Note: the PDK is modified. The flow below ran on ASAP7 with modified .lib files, in which the cells' delays, pin capacitances and power were randomly rescaled. The results are therefore not those of the original ASAP7. The other PDK files (.lef, .gds, wire RC) are unchanged.

===== src/rtl/fnd_scan.sv =====
// Scanned 8-digit common-anode 7-segment driver with double-buffered display
// word, anti-ghosting blank on every address change and leading-zero blanking.
module fnd_scan #(
  parameter int DIGITS    = 8,
  parameter int ADDR_W    = 3,
  parameter int BLANK_CYC = 4
) (
  input  logic                clk,
  input  logic                rst,
  input  logic [ADDR_W-1:0]   addr,
  input  logic [4*DIGITS-1:0] data_in,
  input  logic [DIGITS-1:0]   dp_in,
  input  logic                load,
  input  logic                lz_en,
  output logic [DIGITS-1:0]   an,
  output logic [6:0]          seg,
  output logic                dp,
  output logic                frame_swap
);

  typedef enum logic {BLANK, DRIVE} state_t;

  function automatic logic [6:0] decode(input logic [3:0] n);
    case (n)
      4'h0: decode = 7'h40;  4'h1: decode = 7'h79;
      4'h2: decode = 7'h24;  4'h3: decode = 7'h30;
      4'h4: decode = 7'h19;  4'h5: decode = 7'h12;
      4'h6: decode = 7'h02;  4'h7: decode = 7'h78;
      4'h8: decode = 7'h00;  4'h9: decode = 7'h10;
      4'hA: decode = 7'h08;  4'hB: decode = 7'h03;
      4'hC: decode = 7'h46;  4'hD: decode = 7'h21;
      4'hE: decode = 7'h06;  default: decode = 7'h0E;
    endcase
  endfunction

  logic [4*DIGITS-1:0] act_data, sh_data;
  logic [DIGITS-1:0]   act_dp, sh_dp;
  logic                pending;
  logic [ADDR_W-1:0]   addr_q;
  state_t              state;
  logic [3:0]          cnt;

  // upper_zero[i]: nibbles i..DIGITS-1 of the active word are all zero
  logic [DIGITS-1:0] upper_zero;
  genvar i;
  generate
    for (i = 0; i < DIGITS; i++) begin : g_lz
      assign upper_zero[i] = ~|act_data[4*DIGITS-1:4*i];
    end
  endgenerate

  logic              chg, swap, blank_dig;
  logic [3:0]        cur_nib;
  logic [DIGITS-1:0] an_sel;

  assign chg       = (addr != addr_q);
  assign swap      = chg && (addr == '0) && pending;
  assign cur_nib   = act_data[{addr_q, 2'b00} +: 4];
  assign blank_dig = lz_en && (addr_q != '0) && upper_zero[addr_q];
  assign an_sel    = ~(DIGITS'(1) << addr_q);

  always_ff @(posedge clk) begin
    if (!rst) begin
      act_data   <= '0;
      act_dp     <= '0;
      sh_data    <= '0;
      sh_dp      <= '0;
      pending    <= 1'b0;
      addr_q     <= '0;
      state      <= BLANK;
      cnt        <= 4'(BLANK_CYC - 1);
      an         <= '1;
      seg        <= 7'h7F;
      dp         <= 1'b1;
      frame_swap <= 1'b0;
    end else begin
      frame_swap <= swap;
      // swap reads the old shadow, so a load on the same edge stays pending
      if (swap) begin
        act_data <= sh_data;
        act_dp   <= sh_dp;
      end
      if (load) begin
        sh_data <= data_in;
        sh_dp   <= dp_in;
        pending <= 1'b1;
      end else if (swap) begin
        pending <= 1'b0;
      end

      if (chg) begin
        addr_q <= addr;
        state  <= BLANK;
        cnt    <= 4'(BLANK_CYC - 1);
        an     <= '1;
        seg    <= 7'h7F;
        dp     <= 1'b1;
      end else if (state == BLANK) begin
        if (cnt == 4'd0) begin
          state <= DRIVE;
          an    <= an_sel;
          seg   <= blank_dig ? 7'h7F : decode(cur_nib);
          dp    <= ~act_dp[addr_q];
        end else begin
          cnt <= cnt - 4'd1;
        end
      end
    end
  end

endmodule

===== config.mk =====
export PLATFORM = asap7
export DESIGN_NAME = fnd_scan
export DESIGN_NICKNAME = d
export VERILOG_FILES = /design/src/rtl/fnd_scan.sv
export SDC_FILE = /design/constraint.sdc
export NUM_CORES = 1
export LEC_CHECK = 0
export ABC_AREA = 1
export BC_NLDM_LIB_FILES = /design/modified/asap7sc7p5t_AO_RVT_FF_nldm_211120.lib /design/modified/asap7sc7p5t_INVBUF_RVT_FF_nldm_220122.lib /design/modified/asap7sc7p5t_OA_RVT_FF_nldm_211120.lib /design/modified/asap7sc7p5t_SIMPLE_RVT_FF_nldm_211120.lib /design/modified/asap7sc7p5t_SEQ_RVT_FF_nldm_220123.lib
export BUFFER_PORTS_ARGS = -buffer_cell BUFx2_ASAP7_75t_R
export CAP_MARGIN = 20
export CORE_MARGIN = 1
export CORE_UTILIZATION = 55
export CORNER = BC
export DETAILED_ROUTE_END_ITERATION = 16
export GPL_TIMING_DRIVEN = 0
export PLACE_DENSITY = 0.84
export SETUP_SLACK_MARGIN = 30.0
export SYNTH_ARGS = -nofsm -noshare
export SYNTH_HDL_FRONTEND = slang
export SYNTH_SLANG_ARGS = --single-unit

===== constraint.sdc =====
# times in ps, capacitances in fF
create_clock -name clk -period 887 [get_ports clk]
set_clock_uncertainty 5 [all_clocks]
set_input_delay 88.7 -clock clk [delete_from_list [all_inputs] [get_ports clk]]
set_output_delay 88.7 -clock clk [all_outputs]
set_load 0.5 [all_outputs]

===== asap7_excerpts/config.mk =====
# From asap7/config.mk (excerpt)
# A value set with ?= is a default, which the design's own settings replace.
export DONT_USE_CELLS          = *x1p*_ASAP7* *xp*_ASAP7*
export DONT_USE_CELLS          += SDF* ICG*
export IO_PLACER_H             ?= M4
export IO_PLACER_V             ?= M5
export MIN_ROUTING_LAYER       ?= M2
export MIN_CLK_ROUTING_LAYER   ?= M4
export MAX_ROUTING_LAYER       ?= M7

===== asap7_excerpts/tech.lef =====
# From asap7/lef/asap7_tech_1x_201209.lef (excerpt)
LAYER M2
  TYPE ROUTING ;
  DIRECTION HORIZONTAL ;
  WIDTH 0.018 ;
  PITCH 0.045 0.036 ;
END M2
LAYER M3
  TYPE ROUTING ;
  DIRECTION VERTICAL ;
  PITCH 0.036 ;
  WIDTH 0.018 ;
END M3
LAYER M4
  TYPE ROUTING ;
  DIRECTION HORIZONTAL ;
  PITCH 0.048 ;
  WIDTH 0.024 ;
END M4
LAYER M5
  TYPE ROUTING ;
  DIRECTION VERTICAL ;
  PITCH 0.048 ;
  WIDTH 0.024 ;
END M5
LAYER M6
  TYPE ROUTING ;
  DIRECTION HORIZONTAL ;
  PITCH 0.064 ;
  WIDTH 0.032 ;
END M6
LAYER M7
  TYPE ROUTING ;
  DIRECTION VERTICAL ;
  PITCH 0.064 ;
  WIDTH 0.032 ;
  TYPE ROUTING ;
  DIRECTION VERTICAL ;
END M7
# From asap7/lef/asap7sc7p5t_28_R_1x_220121a.lef (excerpt)
SITE asap7sc7p5t
  CLASS CORE ;
  SIZE 0.054 BY 0.270 ;
END asap7sc7p5t

===== asap7_excerpts/setRC.tcl =====
# From asap7/setRC.tcl (excerpt)
# Resistance in kohm and capacitance in fF, per um of wire. Final timing uses extracted values instead.
set_layer_rc -layer M2 -resistance 4.62311E-02 -capacitance 1.84542E-01
set_layer_rc -layer M3 -resistance 3.63251E-02 -capacitance 1.53955E-01
set_layer_rc -layer M4 -resistance 2.03083E-02 -capacitance 1.89434E-01
set_layer_rc -layer M5 -resistance 1.93005E-02 -capacitance 1.71593E-01
set_layer_rc -layer M6 -resistance 1.18619E-02 -capacitance 1.76146E-01
set_layer_rc -layer M7 -resistance 1.25311E-02 -capacitance 1.47030E-01
set_wire_rc -signal -resistance 3.23151E-02 -capacitance 1.73323E-01
set_wire_rc -clock -resistance 5.13971E-02 -capacitance 1.44549E-01

===== asap7_excerpts/modified/cells.lib =====
/* modified .lib: these are not the original PDK's values */
/* An excerpt, not the whole library; the values are the modified ones that the flow read. Cells:
   for some kinds of gate, the type with the most total area after synthesis of the first run. Some
   cells of the worst setup path after synthesis of the first run are included. Delay tables are
   given for some arcs of that path, cut to the rows and columns near its slews and loads. Of an
   arc's conditions, only those that set its delay on the path are kept. Further tables are
   examples, with their first few index points only. All files have the units and conditions of the
   first. Everything else is left out. */
/* /design/modified/asap7sc7p5t_AO_RVT_FF_nldm_211120.lib (modified) */
library (asap7sc7p5t_AO_RVT_FF_nldm_211120) {
  delay_model : table_lookup;
  capacitive_load_unit (1,ff);
  leakage_power_unit : "1pW";
  time_unit : "1ps";
  voltage_unit : "1V";
  input_threshold_pct_fall : 50;
  input_threshold_pct_rise : 50;
  nom_voltage : 0.77;
  output_threshold_pct_fall : 50;
  output_threshold_pct_rise : 50;
  slew_lower_threshold_pct_fall : 10;
  slew_lower_threshold_pct_rise : 10;
  slew_upper_threshold_pct_fall : 90;
  slew_upper_threshold_pct_rise : 90;
  lu_table_template (delay_template_7x7_x1) {
    variable_1 : input_net_transition;
    variable_2 : total_output_net_capacitance;
  }
  cell (AOI21x1_ASAP7_75t_R) {
    area : 0.11664;
    leakage_power () {
      value : 102.607;
    }
    pin (Y) {
      direction : output;
      function : "(!A1 * !B) + (!A2 * !B)";
      timing () {
        related_pin : "B";
        timing_sense : negative_unate;
        timing_type : combinational;
        when : "(A1 * !A2)";
        cell_rise (delay_template_7x7_x1) {
          index_1 ("20, 40, 80");
          index_2 ("0.36, 0.72");
          values ( \
            "15.3777, 17.3953", \
            "19.6724, 22.272", \
            "25.5132, 28.9241" \
          );
        }
      }
    }
    pin (A1) {
      direction : input;
      capacitance : 0.917445;
    }
    pin (A2) {
      direction : input;
      capacitance : 0.80643;
    }
    pin (B) {
      direction : input;
      capacitance : 0.918799;
    }
  }
}
/* /design/modified/asap7sc7p5t_INVBUF_RVT_FF_nldm_220122.lib (modified) */
library (asap7sc7p5t_INVBUF_RVT_FF_nldm_211120) {
  lu_table_template (delay_template_7x7_x1) {
    variable_1 : input_net_transition;
    variable_2 : total_output_net_capacitance;
  }
  cell (BUFx6f_ASAP7_75t_R) {
    area : 0.1458;
    leakage_power () {
      value : 336.6;
    }
    pin (Y) {
      direction : output;
      function : "A";
      timing () {
        related_pin : "A";
        timing_sense : positive_unate;
        timing_type : combinational;
        cell_fall (delay_template_7x7_x1) {
          index_1 ("20, 40, 80");
          index_2 ("5.76, 11.52, 23.04");
          values ( \
            "31.4674, 36.1833, 44.6213", \
            "39.3066, 44.2412, 52.8612", \
            "50.3439, 55.6509, 64.5724" \
          );
        }
      }
    }
    pin (A) {
      direction : input;
      capacitance : 1.41315;
    }
  }
  cell (INVx1_ASAP7_75t_R) {
    area : 0.04374;
    leakage_power () {
      value : 60.9923;
    }
    pin (Y) {
      direction : output;
      function : "!A";
    }
    pin (A) {
      direction : input;
      capacitance : 0.64953;
    }
  }
  cell (INVx2_ASAP7_75t_R) {
    area : 0.05832;
    pin (Y) {
      direction : output;
      function : "!A";
      timing () {
        related_pin : "A";
        timing_sense : negative_unate;
        timing_type : combinational;
        cell_fall (delay_template_7x7_x1) {
          index_1 ("20, 40, 80");
          index_2 ("1.44, 2.88");
          values ( \
            "9.41731, 13.1932", \
            "11.8184, 16.9213", \
            "14.6022, 21.3719" \
          );
        }
      }
    }
    pin (A) {
      direction : input;
      capacitance : 1.25443;
    }
  }
}
/* /design/modified/asap7sc7p5t_OA_RVT_FF_nldm_211120.lib (modified) */
library (asap7sc7p5t_OA_RVT_FF_nldm_211120) {
  lu_table_template (delay_template_7x7_x1) {
    variable_1 : input_net_transition;
    variable_2 : total_output_net_capacitance;
  }
  power_lut_template (power_template_7x7_x1) {
    variable_1 : input_transition_time;
    variable_2 : total_output_net_capacitance;
  }
  cell (OA211x2_ASAP7_75t_R) {
    area : 0.11664;
    leakage_power () {
      value : 101.08;
    }
    pin (Y) {
      direction : output;
      function : "(A1 * B * C) + (A2 * B * C)";
      internal_power () {
        related_pin : "C";
        when : "(!A1 * A2 * B)";
        rise_power (power_template_7x7_x1) {
          index_1 ("5, 10");
          index_2 ("1.44, 2.88");
          values ( \
            "0.362807, 0.372291", \
            "0.359442, 0.368606" \
          );
        }
      }
    }
    pin (A1) {
      direction : input;
      capacitance : 0.459991;
    }
    pin (A2) {
      direction : input;
      capacitance : 0.484856;
    }
    pin (B) {
      direction : input;
      capacitance : 0.371464;
    }
    pin (C) {
      direction : input;
      capacitance : 0.380172;
    }
  }
  cell (OA21x2_ASAP7_75t_R) {
    area : 0.10206;
    pin (Y) {
      direction : output;
      function : "(A1 * B) + (A2 * B)";
      timing () {
        related_pin : "B";
        timing_sense : positive_unate;
        timing_type : combinational;
        when : "(A1 * !A2)";
        cell_rise (delay_template_7x7_x1) {
          index_1 ("10, 20, 40");
          index_2 ("1.44, 2.88");
          values ( \
            "18.6812, 21.4599", \
            "20.6354, 23.4103", \
            "23.6672, 26.5144" \
          );
        }
      }
    }
    pin (A1) {
      direction : input;
      capacitance : 0.525603;
    }
    pin (A2) {
      direction : input;
      capacitance : 0.551216;
    }
    pin (B) {
      direction : input;
      capacitance : 0.540873;
    }
  }
}
/* /design/modified/asap7sc7p5t_SIMPLE_RVT_FF_nldm_211120.lib (modified) */
library (asap7sc7p5t_SIMPLE_RVT_FF_nldm_250407) {
  lu_table_template (delay_template_7x7) {
    variable_1 : input_net_transition;
    variable_2 : total_output_net_capacitance;
  }
  power_lut_template (power_template_7x7) {
    variable_1 : input_transition_time;
    variable_2 : total_output_net_capacitance;
  }
  cell (AND2x2_ASAP7_75t_R) {
    area : 0.08748;
    cell_leakage_power : 155.362;
    leakage_power () {
      value : 155.362;
    }
    pin (Y) {
      direction : output;
      function : "(A * B)";
      timing () {
        related_pin : "A";
        timing_sense : positive_unate;
        timing_type : combinational;
        cell_rise (delay_template_7x7) {
          index_1 ("5, 10, 20");
          index_2 ("1.44, 2.88");
          values ( \
            "16.7122, 19.5738", \
            "17.8277, 20.6866", \
            "19.8184, 22.6925" \
          );
        }
      }
    }
    pin (A) {
      direction : input;
      capacitance : 0.412835;
    }
    pin (B) {
      direction : input;
      capacitance : 0.421218;
    }
  }
  cell (NAND2x1_ASAP7_75t_R) {
    area : 0.08748;
    cell_leakage_power : 86.8971;
    leakage_power () {
      value : 86.8971;
    }
    pin (Y) {
      direction : output;
      function : "(!A) + (!B)";
      timing () {
        related_pin : "A";
        timing_sense : negative_unate;
        timing_type : combinational;
        cell_rise (delay_template_7x7) {
          index_1 ("5, 10");
          index_2 ("0.72, 1.44, 2.88");
          values ( \
            "11.3222, 14.2455, 19.928", \
            "13.7152, 16.656, 22.3771" \
          );
        }
      }
      internal_power () {
        related_pin : "B";
        rise_power (power_template_7x7) {
          index_1 ("5, 10, 20");
          index_2 ("0.72, 1.44");
          values ( \
            "0.476545, 0.521018", \
            "0.434637, 0.473222", \
            "0.419822, 0.442905" \
          );
        }
      }
    }
    pin (A) {
      direction : input;
      capacitance : 0.820025;
    }
    pin (B) {
      direction : input;
      capacitance : 0.821218;
    }
  }
  cell (NOR2x1_ASAP7_75t_R) {
    area : 0.08748;
    cell_leakage_power : 48.1665;
    leakage_power () {
      value : 48.1665;
    }
    pin (Y) {
      direction : output;
      function : "(!A * !B)";
      timing () {
        related_pin : "B";
        timing_sense : negative_unate;
        timing_type : combinational;
        cell_rise (delay_template_7x7) {
          index_1 ("10, 20, 40");
          index_2 ("5.76, 11.52");
          values ( \
            "25.0495, 42.9135", \
            "28.8728, 46.7721", \
            "36.409, 54.5902" \
          );
        }
      }
    }
    pin (A) {
      direction : input;
      capacitance : 1.14391;
    }
    pin (B) {
      direction : input;
      capacitance : 1.1594;
    }
  }
  cell (OR2x2_ASAP7_75t_R) {
    area : 0.08748;
    cell_leakage_power : 184.762;
    leakage_power () {
      value : 184.762;
    }
    pin (Y) {
      direction : output;
      function : "(A) + (B)";
    }
    pin (A) {
      direction : input;
      capacitance : 0.470778;
    }
    pin (B) {
      direction : input;
      capacitance : 0.469074;
    }
  }
  cell (OR3x2_ASAP7_75t_R) {
    area : 0.10206;
    pin (Y) {
      direction : output;
      function : "(A) + (B) + (C)";
      timing () {
        related_pin : "B";
        timing_sense : positive_unate;
        timing_type : combinational;
        cell_fall (delay_template_7x7) {
          index_1 ("5, 10, 20");
          index_2 ("1.44, 2.88, 5.76, 11.52");
          values ( \
            "23.1852, 26.0219, 30.5969, 38.2875", \
            "24.216, 27.0486, 31.6288, 39.3225", \
            "26.3935, 29.2184, 33.8012, 41.4951" \
          );
        }
      }
    }
    pin (A) {
      direction : input;
      capacitance : 0.536748;
    }
    pin (B) {
      direction : input;
      capacitance : 0.50277;
    }
    pin (C) {
      direction : input;
      capacitance : 0.527595;
    }
  }
  cell (XNOR2x2_ASAP7_75t_R) {
    area : 0.16038;
    cell_leakage_power : 284.032;
    leakage_power () {
      value : 284.032;
    }
    pin (Y) {
      direction : output;
      function : "(A * B) + (!A * !B)";
      timing () {
        related_pin : "A";
        timing_sense : negative_unate;
        timing_type : combinational;
        when : "!B";
        cell_fall (delay_template_7x7) {
          index_1 ("5, 10, 20");
          index_2 ("1.44, 2.88, 5.76");
          values ( \
            "36.8324, 40.7255, 47.1436", \
            "39.0267, 42.9175, 49.3296", \
            "42.6324, 46.5062, 52.919" \
          );
        }
      }
    }
    pin (A) {
      direction : input;
      capacitance : 0.833325;
    }
    pin (B) {
      direction : input;
      capacitance : 0.781042;
    }
  }
}
/* /design/modified/asap7sc7p5t_SEQ_RVT_FF_nldm_220123.lib (modified) */
library (asap7sc7p5t_SEQ_RVT_FF_nldm_220123) {
  lu_table_template (delay_template_7x7) {
    variable_1 : input_net_transition;
    variable_2 : total_output_net_capacitance;
  }
  power_lut_template (passive_power_template_7x1) {
    variable_1 : input_transition_time;
  }
  cell (DFFHQNx1_ASAP7_75t_R) {
    area : 0.2916;
    leakage_power () {
      value : 212.484;
    }
    pin (QN) {
      direction : output;
      function : "IQN";
      timing () {
        related_pin : "CLK";
        timing_sense : non_unate;
        timing_type : rising_edge;
        cell_rise (delay_template_7x7) {
          index_1 ("5, 10");
          index_2 ("0.72, 1.44");
          values ( \
            "45.2316, 49.6955", \
            "47.3393, 51.7499" \
          );
        }
      }
    }
    pin (CLK) {
      direction : input;
      capacitance : 0.391508;
      internal_power () {
        when : "(!D * !QN)";
        fall_power (passive_power_template_7x1) {
          index_1 ("5, 10, 20");
          values ( \
            "0.861327, 0.854374, 0.848186" \
          );
        }
      }
    }
    pin (D) {
      direction : input;
      capacitance : 0.466012;
    }
    ff (IQN,IQNN) {
      clocked_on : "CLK";
      next_state : "!D";
    }
  }
}

Results with the modified .lib:
## The excerpt's cells in the synthesized netlist of the first run

Instances and area:

| cell | number | area (um2) |
|---|---|---|
| DFFHQNx1 | 106 | 30.910 |
| OA211x2 | 80 | 9.331 |
| NAND2x1 | 91 | 7.961 |
| BUFx6f | 48 | 6.998 |
| NOR2x1 | 50 | 4.374 |
| INVx1 | 69 | 3.018 |
| AOI21x1 | 17 | 1.983 |
| OA21x2 | 14 | 1.429 |
| AND2x2 | 10 | 0.875 |
| XNOR2x2 | 2 | 0.321 |
| INVx2 | 4 | 0.233 |
| OR2x2 | 2 | 0.175 |
| OR3x2 | 1 | 0.102 |
| types not in the excerpt (19) | 165 | 16.942 |
| all cells | 659 | 84.651 |

## Slew, load and delay along the worst setup path after synthesis of the first run

Ideal clock, no wire load.

| start of the path | value |
|---|---|
| kind | input to register |
| arrival at the input port | 88.7 ps |

Arc by arc:

| cell | timing arc | edge in and out | input transition (ps) | fanout | output load (fF) | cell delay (ps) |
|---|---|---|---|---|---|---|
| XNOR2x2 | A->Y | rise->fall | 0.0 | 1 | 0.50 | 32.1 |
| OR3x2 | B->Y | fall->fall | 10.4 | 4 | 4.13 | 29.1 |
| NOR2x1 | B->Y | fall->rise | 16.5 | 10 | 8.64 | 36.5 |
| INVx2 | A->Y | rise->fall | 64.4 | 3 | 2.35 | 17.4 |
| BUFx6f | A->Y | fall->fall | 23.3 | 10 | 10.96 | 37.1 |
| AOI21x1 | B->Y | fall->rise | 22.8 | 1 | 0.54 | 17.0 |
| OA21x2 | B->Y | rise->rise | 19.8 | 1 | 0.47 | 18.7 |

| at the end point | value |
|---|---|
| data arrival time | 276.6 ps |
| required time | 861.8 ps |
| slack | 585.2 ps |

Results with the modified .lib:
==> impl.org, run 1 <==
** Outcome
- The run finished with clean final reports.

** Clock network
- Hold repair after CTS inserted 0 buffers.
- Maximum buffer depth of the clock tree :: 2
- Clock latency reported for the late side of the worst-skew pair :: approximately 90 ps
- Number of clock sinks :: around 110
- Total CTS buffers :: 9
- PostCTS Resize Cnt :: 0
- Post-CTS setup buffer count :: 0
- H-tree levels :: 3
- Clock-pin slew reported for the worst setup and hold paths after clock tree synthesis :: 36 ps
- TritonCTS built the clock tree.
- Buffer cell driving the clock tree root :: BUFx4_ASAP7_75t_R

** Synth
- The number of nets handed over by synthesis was 706.
- Yosys instantiated no cell more often than DFFHQNx1_ASAP7_75t_R.
- In this run, distinct cell masters in the synthesized netlist total 32.
- Synth warnings :: 1
- In this run the biggest area consumer among cell types represents between 30% and 40% of the synthesized area.
- The synthesized design spends more area on one cell type than any other, namely DFFHQNx1_ASAP7_75t_R.
- Mapped Cells :: between 600 and 700
- In the synthesized netlist, the cells that appear most often are 106 x DFFHQNx1_ASAP7_75t_R, 91 x NAND2x1_ASAP7_75t_R, 80 x OA211x2_ASAP7_75t_R.
- Top flip-flop cell by instance count after synthesis :: DFFHQNx1_ASAP7_75t_R
- In this run, synthesis produced a sequential element count of 106.
- Cell types occupying the most area after synthesis :: DFFHQNx1_ASAP7_75t_R 37%, OA211x2_ASAP7_75t_R 11%, NAND2x1_ASAP7_75t_R 9.4%, BUFx6f_ASAP7_75t_R 8.3%, OAI21x1_ASAP7_75t_R 6.6%
- The synthesized netlist occupies a cell area of between 80 and 90 µm².
- Share of synthesized area occupied by flip-flops and latches :: 36.5%
- Mapped Avg Cell Area :: roughly 0.13 µm²
- FFs w/ async S/R, synth :: 0%

** Power and ir drop
- Of the total power, the clock network draws 26.7%.
- Switch share :: 21.6%
- Power share of the combinational group :: 17.7%
- Per report_power, the sequential group accounts for a little under three fifths of the total.
- Peak ir drop on the vdd network :: 1.33 mV
- Power per Cell Area :: ~4300 mW/mm²
- Summed over all cells, the static leakage comes to ~82 nW.
- Cell internal power dissipation :: approximately 0.00032 W
- Summed over all nets, the switching power comes to about 0.00009 W.

** Global route
- First-pass GRT wire length :: 2.39 mm
- In the global route stage, M4 resource usage came out at approximately 2.6%.
- The total overflow left after global routing is 0.
- The via count of the first global-routing pass came to between 5000 and 6000.
- Busiest grt layer :: M2
- GRT M2 Usage :: between 10% and 20%
- Entering global routing, the biggest net connects 20 pins.
- M3 Use GR :: 17.2%
- In the global route stage, overall resource usage came out at under 10%.

** Place
- Routability-driven placement finished with a final weighted congestion of 0.559.
- Pre-CTS setup slack :: between 500 and 600 ps
- Final HPWL DP :: around 1.1 mm
- Port Buffer Count :: 63
- After detailed placement, the total cell area comes to 91.9 µm².

** Layout
- Fraction of final layout cells with drive strength greater than 1 :: approximately 44%
- Layout filler cell count :: 752
- Nets :: between 700 and 800
- Area growth from synthesis to layout :: 10.9%
- The number of antenna diodes in the final layout is 0.
- The finished cells cover 93.9 µm².

** Floorplanning
- Std-Cell Rows :: 45
- I/O pin count :: between 60 and 70
- DIE AREA :: roughly 210 µm²
- Measured along the y axis, the die boundary spans 14.4 µm.
- DIE WIDTH :: 14.4 µm
- Once the floorplan was initialized, standard cells occupied 56.3% of the core.
- Std-Cell Core Area :: about 150 µm²

** Setup path
- The most critical setup path has its startpoint at addr_q[0].
- Critical Path Sink Type :: register
- Arrival time at the worst endpoint :: about 400 ps
- Worst endpoint required time :: roughly 960 ps
- The worst setup path is of the reg2reg kind.
- The worst setup path is launched from a register.
- Counting cells, the worst reg-to-reg path comes to 13.
- Following the worst setup path forward leads to its endpoint at seg[0].
- Beginning of the worst register-to-register path :: addr_q[0]
- R2r setup slk :: ~560 ps
- In this run the critical register-to-register path is captured at seg[0].
- Critical path fanouts, max :: 10

** STA
- RSZ-0062 raised after global routing :: false
- The worst pin sits at a relative slew slack of 74.5%.
- The final critical path takes up a little under two fifths of the cycle.
- Number of setup violations in the final report :: 0
- The worst path in the final design needs a cycle of approximately 330 ps, including I/O delays and setup.
- Slew at the pin closest to its max-slew limit :: 81.5 ps
- Derived from the worst setup path, the maximum achievable clock frequency is just over 3000 MHz.
- Setup TNS :: 0 ps
- The number of hold-slack violations in the final timing report is 0.
- Setup slack on the critical path of the routed design comes to 558 ps.
- The final count of pins violating max slew is 0.

** Routing
- Total DRC errors in the routed layout :: 0
- Detailed routing inserted a total of about 5300 vias.
- The detail route stage leaves a number of antenna-violating nets equal to 0.
- Number of DRC markers in iteration 0 :: between 200 and 250
- Wire per inst :: around 1.7 µm
- For this run, the detailed router's first-pass iteration total came to 4.
- After detailed routing, the number of vias per cell comes to ~6.4.
- Total Routed Length :: 1.44 mm

** Flow run
- The tool flagged a number of max-cap violations equal to 0.

** Hold path
- The min-delay analysis places its worst path in the category in2reg.
==> through the flow <==
step	power [W]	utilization, %	hold WS (ps)	instances
floorplan	0.000296	-	37.9	659
global placement	0.000306	61.1	39.0	812
detailed placement	0.000307	61.1	39.7	812
CTS	0.000408	62.5	9.15	828
global route	0.000417	62.5	5.51	828
finish	0.000408	62.5	12.0	828
==> registers in the layout, summed over array words and instances (netlist names), 3 cells and up <==
register,cells
act_data,32
act_dp,8
addr_q,3
an,8
cnt,4
seg,7
sh_data,32
sh_dp,8
==> routing by layer <==
metal	vias up	routed length, µm
M4	39	91
M6	0	0
M1	2221	-
M5	0	45
M7	-	0
M3	206	707
M2	2843	592
==> logic make-up (layout without fill, tap and decap cells) <==
| logic type | after synthesis | in the layout | synth area share, % |
|---|---|---|---|
| AOI/OAI and AO/OA | 175 | 175 | 23.8 |
| DFF | 106 | 106 | 36.5 |
| xor gates and xnor gates | 3 | 3 | 0.586 |
| buffers and inverters | 192 | 271 | 19.1 |
| and+or+nand+nor | 183 | 183 | 20.0 |
==> area by class of cell <==
| class | instances | area, µm² | share of cell area, % |
|---|---|---|---|
| multi-input cells | 361 | 37.6 | 40.0 |
| plain buffers | 117 | 12.7 | 13.5 |
| repair buffers | 63 | 4.59 | 4.89 |
| clock buffers | 11 | 1.36 | 1.44 |
| inverters | 75 | 3.51 | 3.74 |
| clock inverters | 5 | 0.685 | 0.730 |
| flip-flops and latches | 106 | 30.9 | 32.9 |
| well taps | 90 | 2.62 | 2.79 |
==> critical path, cell delays in order (launching register included) <==
cell                  delay (ps)
DFFHQNx1_ASAP7_75t_R          65
BUFx12f_ASAP7_75t_R           38
INVx11_ASAP7_75t_R            15
BUFx12f_ASAP7_75t_R           31
NOR2x1_ASAP7_75t_R            13
OAI21x1_ASAP7_75t_R           14
AOI21x1_ASAP7_75t_R           21
NOR2x2_ASAP7_75t_R            21
NAND2x2_ASAP7_75t_R           17
NAND2x2_ASAP7_75t_R           21
INVx2_ASAP7_75t_R              9
OAI21x1_ASAP7_75t_R           11
OAI21x1_ASAP7_75t_R           11
NAND2x2_ASAP7_75t_R           14
==> power groups by stage <==
stage	logic, W	registers (W)	clock network, W
after floorplan	0.0000620	0.000234	0
after global placement	0.0000711	0.000235	0
after detailed placement	0.0000721	0.000235	0
after CTS	0.0000723	0.000227	0.000109
after global routing	0.0000750	0.000227	0.000114
final	0.0000721	0.000227	0.000109
==> how the worst min path moves through the flow <==
| stage | from | end | slack (ps) | cells past startpoint |
|---|---|---|---|---|
| after floorplan | an[1] | an[1] | 38 | 1 |
| after global placement | an[5] | an[5] | 39 | 1 |
| after detailed placement | an[3] | an[3] | 40 | 1 |
| after CTS | load | pending | 9 | 2 |
| after global routing | load | pending | 6 | 2 |
| final | load | pending | 12 | 2 |
==> layout by cell type (no fill, tap or decap), types with 3 or more instances in the layout <==
master	Yosys	layout
OA21x2_ASAP7_75t_R	14	14
NOR2x2_ASAP7_75t_R	4	4
NAND2x2_ASAP7_75t_R	7	7
INVx1_ASAP7_75t_R	69	69
AND4x1_ASAP7_75t_R	4	4
BUFx12f_ASAP7_75t_R	3	3
INVx2_ASAP7_75t_R	4	4
DFFHQNx1_ASAP7_75t_R	106	106
AO21x1_ASAP7_75t_R	9	9
NOR2x1_ASAP7_75t_R	50	50
AOI21x1_ASAP7_75t_R	17	17
BUFx4_ASAP7_75t_R	0	9
AND2x2_ASAP7_75t_R	10	10
OA22x2_ASAP7_75t_R	4	4
NAND2x1_ASAP7_75t_R	91	91
BUFx2_ASAP7_75t_R	64	127
AND3x1_ASAP7_75t_R	9	9
OA211x2_ASAP7_75t_R	80	80
BUFx6f_ASAP7_75t_R	48	48
OAI21x1_ASAP7_75t_R	48	48
No activity file was read; power rests on OpenSTA's default activity.
==> run 2: changes to the inputs <==
Clock period 887 ps to 308 ps, I/O delays scaled along.
Results with the modified .lib:
==> run 2 against run 1 <==
Effect of this change:
- the run now ends with negative setup slack unresolved
- critical path type unchanged
- sequential power rose to 2.9 times the previous value
- critical endpoint is now seg[3]
- sequential share of layout area down 2.9 points
- clock power rose to 3.1 times the previous value
- global-route usage up 0.83 points
- largest power group unchanged
==> impl.org, run 2 (synthesis gave the netlist of run 1 again) <==
** Global route
- Busiest grt layer :: M2
- Global routing consumed, on the M2 layer, 20.4% of the routing resources.
- The via count of the first global-routing pass is 5707.
- Overflow after GRT :: 0
- Global routing used 9.53% of the available tracks.
- M3 Use GR :: around 20%
- The first global-routing pass estimated ~2.6 mm of wire.
- M4 track demand over resource in global routing :: 2.29%
- Entering global routing, the biggest net connects 18 pins.

** Flow run
- Max-capacitance violation count :: 0

** Clock network
- Clock latency reported for the late side of the worst-skew pair :: between 90 and 100 ps
- Clock-pin slew was measured on the worst setup and hold paths at roughly 33 ps.
- TritonCTS built the clock tree.
- The H-tree generated during clock tree synthesis spans 3 levels.
- Buffer cell driving the clock tree root :: BUFx4_ASAP7_75t_R
- Buffers inserted during clock tree synthesis total 9.
- The clock drives between 100 and 150 sinks.
- Maximum buffer depth of the clock tree :: 2

** STA
- Number of setup violations in the final report :: 47
- Adding up every negative setup slack in the final design gives -594 ps.
- At the pin with the least slew margin, the transition time is 82.2 ps.
- Setup repair after global routing could not meet its margin everywhere.
- Counting I/O delays and the setup requirement, the final critical path takes about 330 ps.
- Timing would allow up to roughly 3000 MHz.
- Worst-case setup margin in the final layout :: -23.0 ps
- Of the available clock period, the critical path in the final layout requires 107%.
- Headroom to the max-slew limit came out at 74.3%.
- The number of hold-slack violations in the final timing report was 0.
- Max-slew violation total from the final report :: 0

** Routing
- In the routed layout, each cell is associated on average with a via count of about 6.3.
- For this block, the initial DRC count from the detailed router was between 100 and 150.
- Wire per inst :: between 1.5 and 2 µm
- The routed design has between 1.5 and 2 mm of wire.
- Vias post-DR :: ~6000
- M2 wire length :: 605 µm
- Detailed routing placed a total of between 800 and 900 µm of wire on M3.
- For this run, the detailed router's first-pass iteration total came to 4.
- In this run the remaining antenna-violating nets after routing total 0.
- In the routed design, unresolved DRC markers number 0.
- Total M4 wirelength after detailed routing :: 107 µm

** Layout
- Compared with the post-synthesis result, the final layout area differs by 21.7%.
- Area used by sequential logic in the layout :: 30.9 µm²
- Core Util, Final :: 68.6%
- Nets :: 880
- After filler insertion, the fill cell instance count of the layout stands at 681.
- Ant diodes :: 0
- In the final layout, the registers with the most flip-flops are act_data: 32 flops, sh_data: 32 flops.
- Leaving out fill and tap cells, the most frequent cell in the layout is BUFx2_ASAP7_75t_R.
- In the final layout, the multi-input gates occupy 38.2 µm².
- The top cell types in the final layout, fill and taps aside, are 200 x BUFx2_ASAP7_75t_R, 106 x DFFHQNx1_ASAP7_75t_R, 89 x NAND2x1_ASAP7_75t_R.
- Once layout is complete, the cells apart from fillers number slightly above 900.
- Fraction of final layout cells with drive strength greater than 1 :: about half

** Floorplanning
- DIE AREA :: 208 µm²
- DIE WIDTH :: 14.4 µm
- Std-Cell Core Area :: 150 µm²
- Initial cell density of the core :: approximately 56%
- The floorplan has 45 rows.
- Die boundary height :: about 14 µm
- I/O pin count :: 64

** Setup path
- The critical path is of the reg2reg type.
- STA classifies the critical path startpoint as a register.
- Of all nets on the critical path, the largest fanout is 7.
- Cell with the most instances on the worst path :: OAI21x1_ASAP7_75t_R
- The cell family contributing the most delay on the critical path is buffers and inverters.
- For this run, the slowest stage of the critical path takes around 66 ps.
- STA classifies the critical path endpoint as a register.
- Number of cells on the worst reg-to-reg path :: 13
- Arrival time at the worst endpoint :: approximately 400 ps
- Cell at the slowest stage of the critical path :: DFFHQNx1_ASAP7_75t_R
- Together, buffers and inverters on the worst path number 4.
- Walking the worst path, the cells encountered are BUFx12f, INVx11, BUFx12f, NOR2x2, OAI21x1, AOI21x1, NOR2x2, BUFx3, NOR2x1, NAND2x1, OAI21x1, AOI21x1, OAI21x1.
- The critical path crosses 13 cells after its start point.
- For the worst setup path, the data required time is between 300 and 400 ps.

** Power and ir drop
- For this design the ratio of total power to cell area is 12000 mW/mm².
- Leakage power :: around 94 nW
- Peak ir drop on the vdd network :: about 3.8 mV

** Outcome
- The flow ran to the end, but the final reports show violations.
- The final reports fail on negative setup slack.

** Hold path
- The min-delay analysis places its worst path in the category in2reg.
- WHS Path Cells :: 4

** Place
- At the end of routability-driven placement, the weighted congestion stood at roughly 0.56.
- Placed cells :: between 800 and 900
- The count of buffers added on input and output ports is 63.
- Final HPWL DP :: between 1 and 1.5 mm
[run 2: layout make-up]
type / instances / area share, %
Clock inverter: 2 / 0.184
Buffer: 117 / 12.6
Tap cell: 90 / 2.55
Sequential cell: 106 / 30.0
Inverter: 75 / 3.45
Clock buffer: 14 / 1.76
Timing Repair Buffer: 161 / 12.3
Timing Repair inverter: 1 / 0.0849
Multi-Input combinational cell: 362 / 37.1
[run 2: report_power, final]
group	leakage, nW	switching [W]	total, W	internal (W)
clock	2.21	0.000149	0.000338	0.000189
sequential	23.3	0.0000167	0.000653	0.000637
combinational	68.1	0.0000858	0.000250	0.000164
total	93.6	0.000251	0.00124	0.000990
[run 2: path summary, 6_finish.rpt]
path	endpoint	start	slack (ps)
min	sh_data[18]	data_in[18]	4
max	seg[3]	addr_q[0]	-23
min reg2reg	an[2]	an[2]	41
max reg2reg	seg[3]	addr_q[0]	-23
[run 2: worst min-delay path, cell delays in order]
cell and delay [ps]:
BUFx2_ASAP7_75t_R 18, BUFx2_ASAP7_75t_R 22, OA211x2_ASAP7_75t_R 23, BUFx2_ASAP7_75t_R 23
[run 2: repair_timing]
item	4_1_cts	5_1_grt
gates resized for setup	31	15
pin swaps	5	8
hold buffers	55	21
setup endpoints to repair	55	49
endpoints found under the hold margin	45	21
setup buffers	8	5
gates cloned	8	3
[run 2: through the flow]
step | power (W) | worst slack [ps] | cell area, µm² | hold WS [ps]
after floorplan | 0.000852 | 8.64 | 84.8 | 27.2
after global placement | 0.000881 | -12.2 | 92.1 | 38.9
after detailed placement | 0.000884 | -15.9 | 92.1 | 39.7
after CTS | 0.00123 | -16.0 | 100 | 0.247
after global routing | 0.00127 | -28.7 | 103 | -0.187
final | 0.00124 | -23.0 | 103 | 4.26
[run 2: routing by layer]
| layer | up-vias | part of all wire, % |
|---|---|---|
| M7 | - | 0 |
| M6 | 0 | 0 |
| M5 | 0 | 3.4 |
| M4 | 49 | 6.6 |
| M3 | 232 | 53 |
| M2 | 3189 | 37 |
| M1 | 2422 | - |
==> run 3: changes to the inputs <==
Settings changed: PLACE_DENSITY 0.84 to 0.77.
Results with the modified .lib:
==> run 3 against run 2 <==
Effect of this change:
- the run still ends with negative setup slack unresolved
- utilization increased by 0.28 points
- global-route usage decreased by 0.068 points
- sequential cell count unchanged
- total power increased by 4.0%
- worst hold slack improved by 0.33 ps
- fmax increased by 0.76%
==> impl.org, run 3 (synthesis gave the netlist of run 1 again) <==
** Setup path
- Together, buffers and inverters on the worst path number 3.
- The signal on the critical path passes through BUFx12f, XNOR2x1, OR3x2, NAND2x2, BUFx6f, NAND2x1, OA211x2, BUFx6f.
- Broken down by cell family, the worst path's largest delay share belongs to buffers and inverters.
- The setup path with the least slack is of type reg2reg.
- Cell with the most instances on the worst path :: BUFx6f_ASAP7_75t_R
- Max stage delay on crit path :: around 65 ps
- Cell at the slowest stage of the critical path :: DFFHQNx1_ASAP7_75t_R
- Critical path fanouts, max :: 8
- The worst setup path is captured at a register.
- The startpoint identified for the worst register-to-register timing path is addr_q[0].
- Data on the critical path is required at its endpoint by between 300 and 400 ps.
- The worst setup path is launched from a register.
- Startpoint of the worst setup timing path :: addr_q[0]
- STA puts the critical path data arrival time at between 400 and 500 ps.

** Clock network
- TritonCTS built the clock tree.
- No sink is reached through more buffers than the 2 on the longest clock path.
- Clock tree synthesis inserted a total of 9 buffers.
- Clock-pin slew was measured on the worst setup and hold paths at around 33 ps.
- Clock tree synthesis selected as its root buffer the cell BUFx4_ASAP7_75t_R.
- Clock latency reported for the late side of the worst-skew pair :: approximately 91 ps
- H-tree levels :: 3
- The clock net in this run drives a total of ~110 sinks.

** Power and ir drop
- Across the VDD grid, the largest voltage drop is approximately 3.9 mV.
- For this design the static power due to leakage is 94.0 nW.
- Dividing total power by cell area gives a power density of ~12000 mW/mm².
- Total power draw :: about 0.0013 W

** Floorplanning
- Die boundary height :: roughly 14 µm
- DIE WIDTH :: 14.4 µm
- The core region is 150 µm².
- In this run the count of I/O pins placed on the die edge is 64.
- For this configuration, the core starts out at a cell density of roughly 56%.
- The floorplan step defined a die boundary enclosing around 210 µm².
- After floorplanning, the core was divided into 45 placement rows.

** Layout
- Nets :: slightly below 900
- Compared with the post-synthesis result, the final layout area differs by 22.2%.
- Once layout is done, the placed cells without fillers occupy 103 µm².
- Area used by sequential logic in the layout :: between 30 and 40 µm²
- Fraction of final layout cells with drive strength greater than 1 :: a little over half
- Most common cell after layout, fill and taps aside :: BUFx2_ASAP7_75t_R
- The layout has 749 filler cells.
- In the final layout, the multi-input gates occupy 38.4 µm².
- Ant diodes :: 0
- Highest-count cells in the layout ignoring fill and taps :: 200 x BUFx2_ASAP7_75t_R, 106 x DFFHQNx1_ASAP7_75t_R, 89 x NAND2x1_ASAP7_75t_R
- Biggest regs :: act_data: 32 flops, sh_data: 32 flops

** STA
- For the final routed database, the setup TNS stands at -528 ps.
- Fin crit share :: 107%
- Worst-case setup margin in the final layout :: -20.5 ps
- Setup violations remaining at the end of the flow were counted as 47.
- The worst pin sits at a relative slew slack of between 70% and 80%.
- RSZ-0062 raised after global routing :: true
- At the pin with the least slew margin, the transition time is about 83 ps.
- The routed design could run at a clock period as short as between 300 and 400 ps.
- Derived from the worst setup path, the maximum achievable clock frequency is 3040 MHz.
- The final count of pins violating max slew is 0.
- The number of hold-slack violations in the final timing report is 0.

** Place
- Global placer's final weighted congestion :: 0.572
- In this run the cell area measured after placement is around 92 µm².
- Input and output buffers added on the ports amount to 63.
- Final HPWL DP :: ~1.1 mm

** Global route
- Largest net degree at the start of global routing :: 18
- Global routing used a little under a tenth of the available tracks.
- First-pass GRT wire length :: about 2.6 mm
- For this run the aggregate overflow at the end of global routing stands at 0.
- Number of global-route vias before repair :: approximately 5600

** Routing
- DRT antenna net count :: 0
- The pre-antenna-repair detailed-routing pass consisted of 4 iterations.
- Dividing the detail-routed wire length by the instance count gives between 1.5 and 2 µm.
- Using the TritonRoute via totals, the vias-per-cell ratio works out to 6.30.
- Total DRC errors in the routed layout :: 0
- Vias post-DR :: a little under 6000
- For this block, the routed nets add up to 1.61 mm of wire.
- The detailed router finished its first iteration with roughly 120 violations.

** Hold path
- The worst hold path begins at data_in[19].
- The path class of the tightest hold or removal check is in2reg.

** Flow run
- Max-capacitance violation count :: 0

** Outcome
- Status :: complete, but fails checks
- Violated checks :: negative setup slack
run 3: changes by cell type in the layout (fill, tap and decap cells not counted), sizes merged:
cell,previous run,this run
BUF,292,291
INV,78,77
run 3: cell type report:
| class | count | share of cell area (%) |
|---|---|---|
| buffer | 117 | 12.5 |
| clock buffer | 15 | 2.17 |
| clock inverter | 1 | 0.0846 |
| inverter | 75 | 3.44 |
| multi-input combinational | 362 | 37.1 |
| sequential | 106 | 29.9 |
| tap | 90 | 2.54 |
| timing repair buffer | 159 | 12.2 |
| timing repair inverter | 1 | 0.0846 |
run 3: timing repair:
action	in CTS	in global routing
gates resized for setup	31	19
setup endpoints to repair	49	50
cloned	10	1
pin swaps	11	18
hold buffers	52	24
hold endpoints to repair	45	24
setup buffers	7	4
run 3: worst min-delay path: cells and delay by family:
family | cells | cell delay [ps]
AOI/OAI and AO/OA | 1 | 23
buffers and inverters | 3 | 63
run 3: power breakdown:
| part | total, W | switching, W | internal, W |
|---|---|---|---|
| clock network | 0.000387 | 0.000148 | 0.000239 |
| registers | 0.000653 | 0.0000166 | 0.000637 |
| logic | 0.000250 | 0.0000859 | 0.000164 |
| total | 0.00129 | 0.000251 | 0.00104 |
run 3: path summary, 6_finish.rpt:
kind | cells past startpoint | to | slack (ps)
setup / recovery | 8 | act_data[9] | -20
hold / removal | 4 | sh_data[19] | 5
setup reg to reg | 8 | act_data[9] | -20
hold reg to reg | 1 | an[1] | 42
run 3: through the flow:
| stage | hold WS (ps) | util (%) | setup WS [ps] | cells |
|---|---|---|---|---|
| after global placement | 39.3 | 61.3 | -11.4 | 812 |
| after floorplan | 27.2 | - | 8.64 | 659 |
| after CTS | 0.261 | 66.8 | -16.8 | 897 |
| after global routing | -0.362 | 68.8 | -33.2 | 926 |
| after detailed placement | 40.1 | 61.3 | -15.1 | 812 |
| final | 4.59 | 68.8 | -20.5 | 926 |
run 3: layer usage:
metal | global-route usage [%] | vias to the layer above | routed length, µm
M2 | 20.9 | 3129 | 626
M3 | 19.5 | 236 | 827
M4 | 2.46 | 48 | 98
M6 | 0 | 0 | 0
M5 | 3.08 | 0 | 55
M1 | - | 2419 | -
M7 | 0 | - | 0
